## src/rtl/fme_pkg.sv

```systemverilog
// Shared FME constants: pixel/half-pel widths and the six-tap half-pel filter taps.
package fme_pkg;
  localparam int FME_PIX_W  = 8;
  localparam int FME_HPEL_W = FME_PIX_W + 3;

  // Symmetric taps: t0*(w0+w5) + t1*(w1+w4) + t2*(w2+w3)
  localparam int FIR_T0     = 1;
  localparam int FIR_T1     = -5;
  localparam int FIR_T2     = 20;
  localparam int FIR_ROUND  = 16;
  localparam int FIR_SHIFT  = 5;

  localparam int FIR_TAPS   = 6;
  localparam int FIR_STAGES = 2;
endpackage

```

## src/rtl/fir6_mac.sv

```systemverilog
// Combinational tap combine for the half-pel filter: sum = p0 - 5*p1 + 20*p2.
// Multiplies are shift-adds (5x = 4x + x, 20x = 16x + 4x).
module fir6_mac #(
  parameter int PW = 9,
  parameter int AW = 16
) (
  input  logic [PW-1:0]        p0,
  input  logic [PW-1:0]        p1,
  input  logic [PW-1:0]        p2,
  output logic signed [AW-1:0] sum
);
  logic signed [AW-1:0] e0, e1, e2;

  assign e0  = AW'(p0);
  assign e1  = AW'(p1);
  assign e2  = AW'(p2);
  assign sum = e0 - ((e1 <<< 2) + e1) + ((e2 <<< 4) + (e2 <<< 2));
endmodule

```

## src/rtl/halfpel_fir6.sv

```systemverilog
// Six-tap half-pel interpolator. Sample window + fill count, then a two-stage
// pipe: S1 folds symmetric tap pairs, S2 combines, rounds and shifts. Output is
// unclipped signed DATAWIDTH+3 bits for the downstream clip stage.
module halfpel_fir6
  import fme_pkg::*;
#(
  parameter int DATAWIDTH = FME_PIX_W,
  parameter int ACCWIDTH  = 16
) (
  input  logic                   clock,
  input  logic                   reset,
  input  logic                   enable,
  input  logic                   in_valid,
  input  logic                   row_start,
  input  logic [DATAWIDTH-1:0]   in_pixel,
  output logic                   out_valid,
  output logic [DATAWIDTH+2:0]   out_value
);
  localparam int PW = DATAWIDTH + 1;
  localparam int OW = DATAWIDTH + 3;

  logic [FIR_TAPS-1:0][DATAWIDTH-1:0] win;
  logic [2:0]                         cnt;
  logic [PW-1:0]                      p0, p1, p2;
  // [0]: window just became/stays full, [1]: S1 holds result, [2]: out_valid
  logic [FIR_STAGES:0]                vld_pipe;
  logic                               acc, full_acc;
  logic signed [ACCWIDTH-1:0]         sum, rnd;

  assign acc      = enable & in_valid;
  // Count saturates at 6, so any non-row-start accept from 5+ fills the window.
  assign full_acc = acc & ~row_start & (cnt >= 3'(FIR_TAPS - 1));

  // Sample window and fill count; row_start drops the old row so none of it
  // can leak into the new row's results.
  always_ff @(posedge clock or negedge reset) begin
    if (!reset) begin
      win <= '0;
      cnt <= '0;
    end else if (acc) begin
      if (row_start) begin
        win <= {{((FIR_TAPS - 1) * DATAWIDTH){1'b0}}, in_pixel};
        cnt <= 3'd1;
      end else begin
        win <= {win[FIR_TAPS-2:0], in_pixel};
        if (cnt != 3'(FIR_TAPS)) cnt <= cnt + 3'd1;
      end
    end
  end

  // Valid shift register, frozen by stall like every other register.
  always_ff @(posedge clock or negedge reset) begin
    if (!reset)      vld_pipe <= '0;
    else if (enable) vld_pipe <= {vld_pipe[FIR_STAGES-1:0], full_acc};
  end

  // S1: fold the symmetric tap pairs.
  always_ff @(posedge clock or negedge reset) begin
    if (!reset) begin
      p0 <= '0;
      p1 <= '0;
      p2 <= '0;
    end else if (enable) begin
      p0 <= PW'(win[0]) + PW'(win[5]);
      p1 <= PW'(win[1]) + PW'(win[4]);
      p2 <= PW'(win[2]) + PW'(win[3]);
    end
  end

  fir6_mac #(.PW(PW), .AW(ACCWIDTH)) u_mac (
    .p0  (p0),
    .p1  (p1),
    .p2  (p2),
    .sum (sum)
  );

  assign rnd = sum + ACCWIDTH'(FIR_ROUND);

  // S2: round (floor via arithmetic shift); value holds between results.
  always_ff @(posedge clock or negedge reset) begin
    if (!reset)                    out_value <= '0;
    else if (enable && vld_pipe[1]) out_value <= OW'(rnd >>> FIR_SHIFT);
  end

  assign out_valid = vld_pipe[FIR_STAGES];
endmodule
```

## config.mk

```make
export PLATFORM = ihp-sg13g2
export DESIGN_NAME = halfpel_fir6
export DESIGN_NICKNAME = d
export VERILOG_FILES = /design/src/rtl/fme_pkg.sv /design/src/rtl/fir6_mac.sv /design/src/rtl/halfpel_fir6.sv
export SDC_FILE = /design/constraint.sdc
export NUM_CORES = 1
export LEC_CHECK = 0
export BUFFER_PORTS_ARGS = -buffer_cell sg13g2_buf_4
export CAP_MARGIN = 20
export CORE_ASPECT_RATIO = 2
export CORE_MARGIN = 22
export CORE_UTILIZATION = 30
export CTS_CLUSTER_DIAMETER = 80
export DETAILED_ROUTE_END_ITERATION = 10
export HOLD_SLACK_MARGIN = 0.12
export PLACE_DENSITY = 0.48
export SYNTH_ARGS = -nofsm -noshare
export SYNTH_HDL_FRONTEND = slang
export SYNTH_SLANG_ARGS = --single-unit
```

## constraint.sdc

```tcl
create_clock -name clock -period 2.6 [get_ports clock]
set_input_delay 0.39 -clock clock [delete_from_list [all_inputs] [get_ports clock]]
set_output_delay 0.39 -clock clock [all_outputs]
set_load 0.05 [all_outputs]
```

==> impl_results.md, run 1 <==
- PwrDens: roughly 450 nW/um2
- Mapped Area: 11,000 um2
- Max-Cap Viols: 0
- Via density: 6.08
- Most frequent cell after synthesis: nand2_1
- Seq/Total Area, Yosys: 0.404
- Ant. Diodes: 0
- Core Rows: 71
- Min Tclk post-route: 2.48 ns
- Area growth syn-to-layout: 12.7%
- Initial drt markers: 243
- Clock transition at path regs: 0.03 ns
- Logic pwr share: 0.333
- Die H: 315 um
- Placed insts: 816
- Initial Util: 0.304
- Netlist cell types: 33
- Max_slew headroom: 0.864
- Final period utilization: 0.954
- Setup crit start: p1[4]$_DFFE_PN0P_
- Drt drc: 0
- Total gr overflow: 0
- Fmax: slightly above 400 MHz
- CTS tree: done
- Clk Latency, worst-skew pair: 0.30 ns
- Syn. warnings: 1
- TritonCTS buffer count: 17
- Hold Crit Class: in2reg
- WP data required: approximately 2.8 ns
- Final Slew Violations: 0
- Routed WL per cell: 23.6 um
- Outcome: complete, but fails checks
- Fin worst setup slack: 0.121 ns
- Worst Path Max Fanout: 7
- Max VDD drop: 6280 uV
- Clock Power Share: 0.249
- Pwr Total: 5.57 mW
- Tap cells: 0
- Syn Area/Cell: 14.6 um2
- Layout Nets: 859
- Root Driver: buf_8
- Critical path class: reg2reg
- Reg2reg start: p1[4]$_DFFE_PN0P_
- Switch Pwr: 1.64 mW
- Reg power frac: 0.418
- H-tree level count: 4
- CTS Sinks: 91
- Sw Share: 0.295
- Fin cells: 849
- Post-DP HPWL: 15,800 um
- Leak Pwr: approximately 1500 nW
- Post-DRT Antenna Nets: 0
- Global-route wire length before repair: 31,600 um
- Final setup fails: 0
- Worst-Margin Slew: 0.340 ns
- Synth area leader: dfrbpq_1
- Share of cells above drive strength 1: 0.0683
- Worst Reg-to-Reg Cells: 18
- Worst-case clock buffer depth: 2
- Vias in the first global route: around 5,000
- Routed vias: around 5,200
- Synth top cells by count: 137 x nand2_1, 108 x o21ai_1, 91 x dfrbpq_1
- Largest cells by area after synthesis: dfrbpq_1 40%, xnor2_1 10%, nand2_1 9.0%
- Internal power: 3.92 mW
- Min-delay src: in_pixel[1]
- Final WL: approximately 20,000 um
- First drt pass iteration count: 4
- Gpl congestion: around 0.48
- Mapped Cells: 757
- Overall routing resource usage: 0.0498
- IO Count: 25
- Failing checks: max-fanout violations
- Hold path cells: 2
- Share of the synthesized area in the top cell type: 0.404
- Primary FF master, synth: dfrbpq_1
- Post-synthesis sequential element count: 91
- Syn nets: 770
- Critical Path Source Type: flop
- Clock Skew: 0.00662 ns
- Post-place setup slack: 0.100 ns
- Antenna violations before repair: 0
- Arr. time, crit path: 2.66 ns
- Hold Vio Cnt, Final: 0
- Final core utilization: 0.343
- Core Footprint: roughly 36,000 um2
- Largest net degree at the start of global routing: 17
- Crit end category: flop
- Pins over their fanout limit: 1
- Die W: around 180 um
- Die footprint: approximately 57,000 um2
- Port-buffer cells: 24
layout by cell type (no fill, tap or decap), types with 24 or more instances in the layout:
cell	instances
nor2_1	40
buf_1	88
inv_1	33
nand2_1	137
dfrbpq_1	89
buf_4	24
xnor2_1	78
a21oi_1	41
a21o_1	24
o21ai_1	108
critical path, cell delays in order, from the launching register on:
cell	delay, ns
dfrbpq_1	0.22
buf_2	0.13
buf_2	0.12
nor3_1	0.15
a221oi_1	0.08
buf_2	0.12
buf_1	0.08
buf_1	0.07
o21ai_1	0.09
nand4_1	0.11
buf_2	0.11
xnor2_1	0.11
xnor2_1	0.13
a221oi_1	0.19
a21o_2	0.19
o21ai_1	0.13
and3_1	0.13
o21ai_1	0.11
nand3_1	0.08
power by group through the flow:
stage	logic (mW)	clock network, mW	registers [mW]
3_3_place_gp	1.78	0	2.35
5_1_grt	2.07	1.47	2.36
3_5_place_dp	1.79	0	2.35
6_report	1.85	1.38	2.33
4_1_cts	1.80	1.42	2.33
2_1_floorplan	1.37	0	2.39
stage by stage:
stage / instance area [um2] / hold WS [ns] / TNS [ns]
3_5_place_dp: 11600 / 0.278 / 0
5_1_grt: 12500 / 0.234 / -0.215
2_1_floorplan: 11000 / 0.268 / 0
3_3_place_gp: 11600 / 0.273 / 0
4_1_cts: 12300 / 0.244 / 0
6_report: 12500 / 0.275 / 0
layout make-up:
class,count,area [um2]
Clock buffer,17,749
Sequential cell,91,4460
Multi-Input combinational cell,588,6000
Fill cell,2414,23900
Timing Repair Buffer,120,1060
Inverter,28,152
Clock inverter,5,27.2
worst paths after layout:
path	end	slack [ns]
worst max-delay path	out_value[8]$_DFFE_PN0P_	0.12
worst min-delay path	win[1]$_DFFE_PN0P_	0.28
worst max register to register	out_value[8]$_DFFE_PN0P_	0.12
worst min register to register	out_value[1]$_DFFE_PN0P_	0.28
max in group asynchronous	win[17]$_DFFE_PN0P_	1.57
min in group asynchronous	win[42]$_DFFE_PN0P_	0.31
routing by layer:
layer   up-vias  global-route usage  routed length [um]
Metal1     2806                   -                   -
Metal2     2255               0.145               12400
Metal3       98              0.0606                6830
Metal4        4             0.00333                 855
Metal5        -                   0                   2
state kept, by name, indices dropped and copies added, names as in the netlist:
signal and flops:
vld_pipe 3, p1 9, p0 9, cnt 3, win 48, p2 9, out_value 10
timing repair:
action | CTS | global route
setup endpoints to repair | 0 | 5
hold buffers | 0 | 0
setup buffers | 0 | 11
gates resized for setup | 0 | 7
kinds of logic after synthesis:
logic type	after synthesis	share of synthesized area
buffers and inverters	78	0.0542
muxes	23	0.0378
DFF	91	0.404
AOI/OAI and AO/OA	192	0.171
xor gates and xnor gates	98	0.129
and+or+nand+nor	275	0.204
(Power assumes the default switching activity.)
==> inputs of run 2 (changes only) <==
--- a/config.mk
+++ b/config.mk
@@ -10,6 +10,7 @@
 export CORE_ASPECT_RATIO = 2
 export CORE_MARGIN = 22
 export CORE_UTILIZATION = 30
+export CTS_BUF_LIST = sg13g2_buf_4 sg13g2_buf_8
 export CTS_CLUSTER_DIAMETER = 80
 export DETAILED_ROUTE_END_ITERATION = 10
 export HOLD_SLACK_MARGIN = 0.12
==> run 2 against run 1 <==
- combinational power about the same
- first-iteration DRC count down 7.8%
- clock-buffer cell count unchanged
- routed wire length down 0.37%
- the flow still finishes with violations (max-fanout violations)
- sequential power about the same
- sequential cell count unchanged
- non-clock buffer count up 2
- global-route usage down 0.053 points
- clock power down 38%
- fmax up 0.30%
- highest routed layer is now Metal4
==> impl_results.md, run 2 (synthesized netlist as in run 1, its figures left out) <==
- Hold_buf cts: 0 (unchanged)
- Switch Pwr: 1.56 mW (-4.8%)
- Reg with most FFs: win
- Biggest regs: win (48), out_value (10)
- Most frequent cells in the layout: 137 x nand2_1, 108 x o21ai_1, 89 x dfrbpq_1, 89 x buf_1, 78 x xnor2_1
- Routed vias: 5,126 (-0.72%)
- Layout Nets: 861 (+0.23%)
- Die footprint: 56,700 um2 (unchanged)
- First drt pass iteration count: 4 (unchanged)
- CTS tree: done
- Cell Area, Placed: 11,600 um2 (unchanged)
- Max_slew headroom: 0.862 (-0.00279)
- Clock transition at path regs: 0.03 ns (about the same)
- Min Tclk post-route: 2.47 ns (-0.00734 ns)
- Core Rows: 71 (unchanged)
- Buf/Inv on CP: 6 (unchanged)
- Leak Pwr: 1550 nW (+0.56%)
- Via density: 6.02 (-0.95%)
- Global-route wire length before repair: 31,500 um (-0.29%)
- Logic pwr share: 0.369 (+0.036)
- Share of cells above drive strength 1: 0.0693 (+0.00101)
- Max VDD drop: 6280 uV (about the same)
- Final core utilization: 0.334 (-0.00914)
- Ant. Diodes: 0 (unchanged)
- Initial drt markers: 224 (-7.8%)
- Post-place setup slack: 0.100 ns (unchanged)
- Final setup fails: 0 (unchanged)
- Root Driver: buf_8
- Worst-path cell chain: buf_2 -> buf_2 -> nor3_1 -> a221oi_1 -> buf_2 -> buf_1 -> buf_1 -> o21ai_1 -> nand4_1 -> buf_2 -> xnor2_1 -> xnor2_1 -> a221oi_1 -> a21o_2 -> o21ai_1 -> and3_1 -> o21ai_1 -> nand3_1
- Overall routing resource usage: 0.0493 (-0.000527)
- Pwr Total: 5.05 mW (-9.2%)
- WP data required: 2.71 ns (-0.07 ns)
- Post-DRT Antenna Nets: 0 (unchanged)
- Critical path class: reg2reg
- Crit path top cell by count: buf_2
- Arr. time, crit path: 2.58 ns (-0.08 ns)
- Port-buffer cells: 24 (unchanged)
- Fin worst setup slack: 0.128 ns (+0.00734 ns)
- Largest net degree at the start of global routing: 17 (unchanged)
- Final Cell Area: 12,100 um2 (-2.7%)
- Failing checks: max-fanout violations
- Worst-Margin Slew: 0.347 ns (+0.00700 ns)
- Clock Power Share: 0.170 (-0.079)
- Critical Path Source Type: flop
- Area growth syn-to-layout: 9.72%
- Crit end category: flop
- Final WL: 20,000 um (-0.37%)
- Routed WL per cell: 23.5 um (-0.60%)
- Antenna violations before repair: 0 (unchanged)
- Drt drc: 0 (unchanged)
- Clk Latency, worst-skew pair: 0.23 ns (-0.07 ns)
- Final period utilization: 0.951 (-0.00282)
- Largest register FFs: 48 (unchanged)
- Initial Util: 0.304 (unchanged)
- Hold Slack: 0.281 ns (+0.00552 ns)
- Sw Share: 0.309 (+0.0142)
- Gpl congestion: 0.477 (unchanged)
- IO Count: 25 (unchanged)
- Internal power: 3.49 mW (-11%)
- H-tree level count: 4 (unchanged)
- Core Footprint: 36,300 um2 (unchanged)
- Total gr overflow: 0 (unchanged)
- Family with the most delay on the worst path: compound AO/OA/AOI/OAI gates
- Die W: 180 um (unchanged)
- Worst Path Max Fanout: 7 (unchanged)
- PwrDens: 417 nW/um2 (-6.7%)
- Post-DP HPWL: 15,800 um (unchanged)
- Worst-case clock buffer depth: 2 (unchanged)
- Outcome: complete, but fails checks
- Hold Vio Cnt, Final: 0 (unchanged)
- Fmax: 405 MHz (+0.30%)
- Max-Cap Viols: 0 (unchanged)
- Commonest non-fill, non-tap cell in the layout: nand2_1
- Die H: 315 um (unchanged)
- Tap cells: 0 (unchanged)
- Clock Skew: 0.00403 ns (-0.00259 ns)
- Pins over their fanout limit: 1 (unchanged)
- Hold Crit Class: reg2reg
- Final Slew Violations: 0 (unchanged)
- TritonCTS buffer count: 17 (unchanged)
- CTS Sinks: 91 (unchanged)
- CP max stage delay: 0.22 ns (about the same)
- Slowest cell on the critical path: dfrbpq_1
- Reg power frac: 0.461 (+0.043)
- Vias in the first global route: 5,019 (+0.14%)
## run 2: changes by cell type in the layout (fill, tap and decap cells not counted)
cell	delta
buf_1	+1
buf_16	-16
buf_2	+1
buf_8	+16
## run 2: final timing paths
| path | startpoint | endpoint | slack, ns | cells past startpoint |
|---|---|---|---|---|
| worst min-delay path | out_value[1]$_DFFE_PN0P_ | out_value[1]$_DFFE_PN0P_ | 0.28 | 2 |
| max in group asynchronous | reset | win[17]$_DFFE_PN0P_ | 1.50 | 4 |
| min in group asynchronous | reset | win[42]$_DFFE_PN0P_ | 0.38 | 1 |
| worst max-delay path | p1[4]$_DFFE_PN0P_ | out_value[8]$_DFFE_PN0P_ | 0.13 | 18 |
| worst max register to register | p1[4]$_DFFE_PN0P_ | out_value[8]$_DFFE_PN0P_ | 0.13 | 18 |
| worst min register to register | out_value[1]$_DFFE_PN0P_ | out_value[1]$_DFFE_PN0P_ | 0.28 | 2 |
## run 2: routing by layer
metal	vias up	global-route usage	routed length, um
Metal1	2814	-	-
Metal2	2221	0.142	12400
Metal3	91	0.0610	6760
Metal4	0	0.00333	842
Metal5	-	0	0
## run 2: cell type report
class                           count  area, um2
Clock inverter                      5       27.2
Timing Repair Buffer              122       1080
Multi-Input combinational cell    588       6000
Fill cell                        2449      24200
Sequential cell                    91       4460
Inverter                           28        152
Clock buffer                       17        401
## run 2: timing repair
action	CTS	global route
gates resized for setup	0	7
setup endpoints to repair	0	5
setup buffers	0	13
## run 2: worst register-to-register path, delay by kind of cell, from the launching register on
| family | cells | stage delay, ns |
|---|---|---|
| buffers and inverters | 6 | 0.63 |
| xor gates and xnor gates | 2 | 0.24 |
| DFF | 1 | 0.22 |
| AOI/OAI and AO/OA | 6 | 0.79 |
| and+or+nand+nor | 4 | 0.48 |
## run 2: per-stage QoR
stage	TNS (ns)	cells
2_1_floorplan	0	757
6_report	0	851
3_5_place_dp	0	816
3_3_place_gp	0	816
5_1_grt	-0.215	851
4_1_cts	0	838
## run 2: power by group through the flow
stage               clock, mW  sequential [mW]  combinational [mW]
detailed placement          0             2.35                1.79
global placement            0             2.35                1.78
global route            0.940             2.35                2.09
CTS                     0.888             2.33                1.80
floorplan                   0             2.39                1.37
finish                  0.860             2.33                1.87
==> inputs of run 3 (changes only) <==
--- a/config.mk
+++ b/config.mk
@@ -5,7 +5,6 @@
 export SDC_FILE = /design/constraint.sdc
 export NUM_CORES = 1
 export LEC_CHECK = 0
-export BUFFER_PORTS_ARGS = -buffer_cell sg13g2_buf_4
 export CAP_MARGIN = 20
 export CORE_ASPECT_RATIO = 2
 export CORE_MARGIN = 22
@@ -13,8 +12,9 @@
 export CTS_BUF_LIST = sg13g2_buf_4 sg13g2_buf_8
 export CTS_CLUSTER_DIAMETER = 80
 export DETAILED_ROUTE_END_ITERATION = 10
+export DONT_BUFFER_PORTS = 1
 export HOLD_SLACK_MARGIN = 0.12
-export PLACE_DENSITY = 0.48
+export PLACE_DENSITY = 0.47
 export SYNTH_ARGS = -nofsm -noshare
 export SYNTH_HDL_FRONTEND = slang
 export SYNTH_SLANG_ARGS = --single-unit
==> run 3 against run 2 <==
- the flow still finishes with violations (max-fanout violations)
- first-iteration DRC count decreased by 2.7%
- register-to-register slack improved by 0.07 ns
- final cell count decreased by 7.1%
- worst setup slack improved by 0.071 ns
- clock power about the same
- cell area decreased by 5.0%
- largest power group unchanged
==> impl_results.md, run 3 (synthesized netlist as in run 1, its figures left out) <==
- Family with the most delay on the worst path: compound AO/OA/AOI/OAI gates
- Routed WL per cell: 24.6 um (+4.7%)
- Die footprint: 56,700 um2 (unchanged)
- H-tree level count: 4 (unchanged)
- Drt drc: 0 (unchanged)
- Clk Latency, worst-skew pair: 0.24 ns (about the same)
- Outcome: complete, but fails checks
- CP max stage delay: 0.27 ns (+0.05 ns)
- Die W: 180 um (unchanged)
- End point of the critical path: out_value[8]$_DFFE_PN0P_
- Layout Nets: 801 (-7.0%)
- First drt pass iteration count: 4 (unchanged)
- Worst Reg-to-Reg Cells: 14 (-4)
- Overall routing resource usage: 0.0489 (-0.000404)
- Global-route wire length before repair: 31,000 um (-1.6%)
- Clock Skew: 0.00384 ns (-0.000192 ns)
- Final Slew Violations: 0 (unchanged)
- Final Cell Area: 11,500 um2 (-5.0%)
- Critical path class: reg2reg
- Slowest cell on the critical path: dfrbpq_1
- Max-Cap Viols: 0 (unchanged)
- Initial drt markers: 218 (-2.7%)
- Max_slew headroom: 0.827 (-0.0344)
- Clock transition at path regs: 0.03 ns (about the same)
- Setup TNS: 0 ns (unchanged)
- Critical path depth: 14 (-4)
- Total gr overflow: 0 (unchanged)
- Core Footprint: 36,300 um2 (unchanged)
- Tap cells: 0 (unchanged)
- Gpl congestion: 0.472 (-0.99%)
- Flop-to-flop setup slack: 0.20 ns (+0.07 ns)
- Via density: 6.20 (+2.9%)
- Routed wl Metal3: 6590 um (-2.4%)
- Most frequent cells in the layout: 137 x nand2_1, 108 x o21ai_1, 90 x dfrbpq_1
- Post-DP HPWL: 14,500 um (-7.8%)
- Reg2reg start: p1[0]$_DFFE_PN0P_
- Crit end category: flop
- Worst-Margin Slew: 0.433 ns (+0.0863 ns)
- Core Rows: 71 (unchanged)
- FF-to-FF End: out_value[8]$_DFFE_PN0P_
- CTS Sinks: 91 (unchanged)
- Routed vias: 4,901 (-4.4%)
- Port-buffer cells: 0 (-100%)
- Hold Vio Cnt, Final: 0 (unchanged)
- Post-place setup slack: 0.0943 ns (-0.00616 ns)
- Die H: 315 um (unchanged)
- Vias in the first global route: 4,687 (-6.6%)
- Pins over their fanout limit: 1 (unchanged)
- Fin worst setup slack: 0.199 ns (+0.0709 ns)
- PwrDens: 423 nW/um2 (+1.4%)
- Min Tclk post-route: 2.40 ns (-0.0709 ns)
- Share of cells above drive strength 1: 0.0430 (-0.0263)
- Arr. time, crit path: 2.51 ns (-0.07 ns)
- CTS tree: done
- Worst Path Max Fanout: 8 (+1)
- DRT Metal2 WL: 12,400 um (+0.50%)
- Final setup fails: 0 (unchanged)
- Final period utilization: 0.923 (-0.0273)
- Root Driver: buf_8
- Initial Util: 0.304 (unchanged)
- IO Count: 25 (unchanged)
- Cell Area, Placed: 11,000 um2 (-5.0%)
- Commonest non-fill, non-tap cell in the layout: nand2_1
- Largest register FFs: 48 (unchanged)
- Ant. Diodes: 0 (unchanged)
- WP data required: 2.71 ns (about the same)
- Worst-path cell chain: nand3b_1 -> mux2_1 -> a221oi_1 -> xnor2_1 -> xnor2_1 -> or4_1 -> or2_1 -> a221oi_1 -> buf_2 -> a21o_2 -> o21ai_1 -> and3_1 -> o21ai_1 -> nand3_1
- Area growth syn-to-layout: 4.25%
- Worst-case clock buffer depth: 2 (unchanged)
- Final WL: 19,400 um (-2.7%)
- Hold Slack: 0.232 ns (-0.0484 ns)
- Buf/Inv on CP: 1 (-5)
- Antenna violations before repair: 0 (unchanged)
- Reg with most FFs: win
- Max VDD drop: 7210 uV (+15%)
- Pwr Total: 4.87 mW (-3.7%)
- Leak Pwr: 1590 nW (+2.4%)
- TritonCTS buffer count: 17 (unchanged)
- Post-DRT Antenna Nets: 0 (unchanged)
- Largest net degree at the start of global routing: 92 (+75)
- Hold Crit Class: in2reg
- Setup crit start: p1[0]$_DFFE_PN0P_
- Critical Path Source Type: flop
- Failing checks: max-fanout violations
- Metal4 routed WL: 408 um (-52%)
- Biggest regs: win (48), out_value (10)
- Fmax: 417 MHz (+3.0%)
[run 3: cell count changes in the layout (fill, tap and decap cells not counted)]
cell / before / now
dfrbpq_2: 2 / 1
a21oi_2: 2 / 1
a21oi_1: 41 / 42
buf_2: 9 / 8
dfrbpq_1: 89 / 90
buf_1: 89 / 52
buf_4: 24 / 2
[run 3: layout make-up]
type                       instances  area (um2)
clock buffer                      17         401
clock inverter                     5        27.2
fill                            2444       24800
inverter                          28         152
multi-input combinational        588        6000
sequential                        91        4460
timing repair buffer              62         479
[run 3: worst min-delay path by stage]
stage                                       start                      end  slack [ns]  cells after the start
after floorplan           vld_pipe[0]$_DFFE_PN0P_  vld_pipe[0]$_DFFE_PN0P_        0.27                      2
after global placement        win[29]$_DFFE_PN0P_      win[29]$_DFFE_PN0P_        0.30                      2
after detailed placement  vld_pipe[0]$_DFFE_PN0P_  vld_pipe[0]$_DFFE_PN0P_        0.30                      2
after CTS                               row_start       cnt[2]$_DFFE_PN0P_        0.22                      1
after global routing                    row_start       cnt[2]$_DFFE_PN0P_        0.20                      1
final                                   row_start       cnt[2]$_DFFE_PN0P_        0.23                      1
[run 3: metrics by stage]
step / cells / utilization
3_3_place_gp: 760 / 0.303
4_1_cts: 782 / 0.314
3_5_place_dp: 760 / 0.303
5_1_grt: 791 / 0.317
6_report: 791 / 0.317
2_1_floorplan: 757 / -
[run 3: worst reg2reg max path, stage by stage (launching register included)]
cell and delay [ns]:
dfrbpq_1 0.27, nand3b_1 0.12, mux2_1 0.14, a221oi_1 0.22, xnor2_1 0.15, xnor2_1 0.15
or4_1 0.26, or2_1 0.13, a221oi_1 0.12, buf_2 0.12, a21o_2 0.15, o21ai_1 0.11
and3_1 0.12, o21ai_1 0.12, nand3_1 0.08
[run 3: per-layer routing]
metal,vias to the layer above,track usage,share of wire
Metal5,-,0,0.00010
Metal4,2,0.000397,0.021
Metal3,72,0.0574,0.34
Metal2,2128,0.148,0.64
Metal1,2699,-,-
[run 3: where the power goes]
group,switching (mW),total (mW),internal [mW]
clock,0.376,0.860,0.482
sequential,0.277,2.46,2.18
combinational,0.842,1.55,0.708
[run 3: what timing repair did]
action,CTS,global route
hold endpoints to repair,0,0
hold buffers,0,0
resized for setup,0,8
endpoints found under the setup margin,0,5
setup buffers,0,9
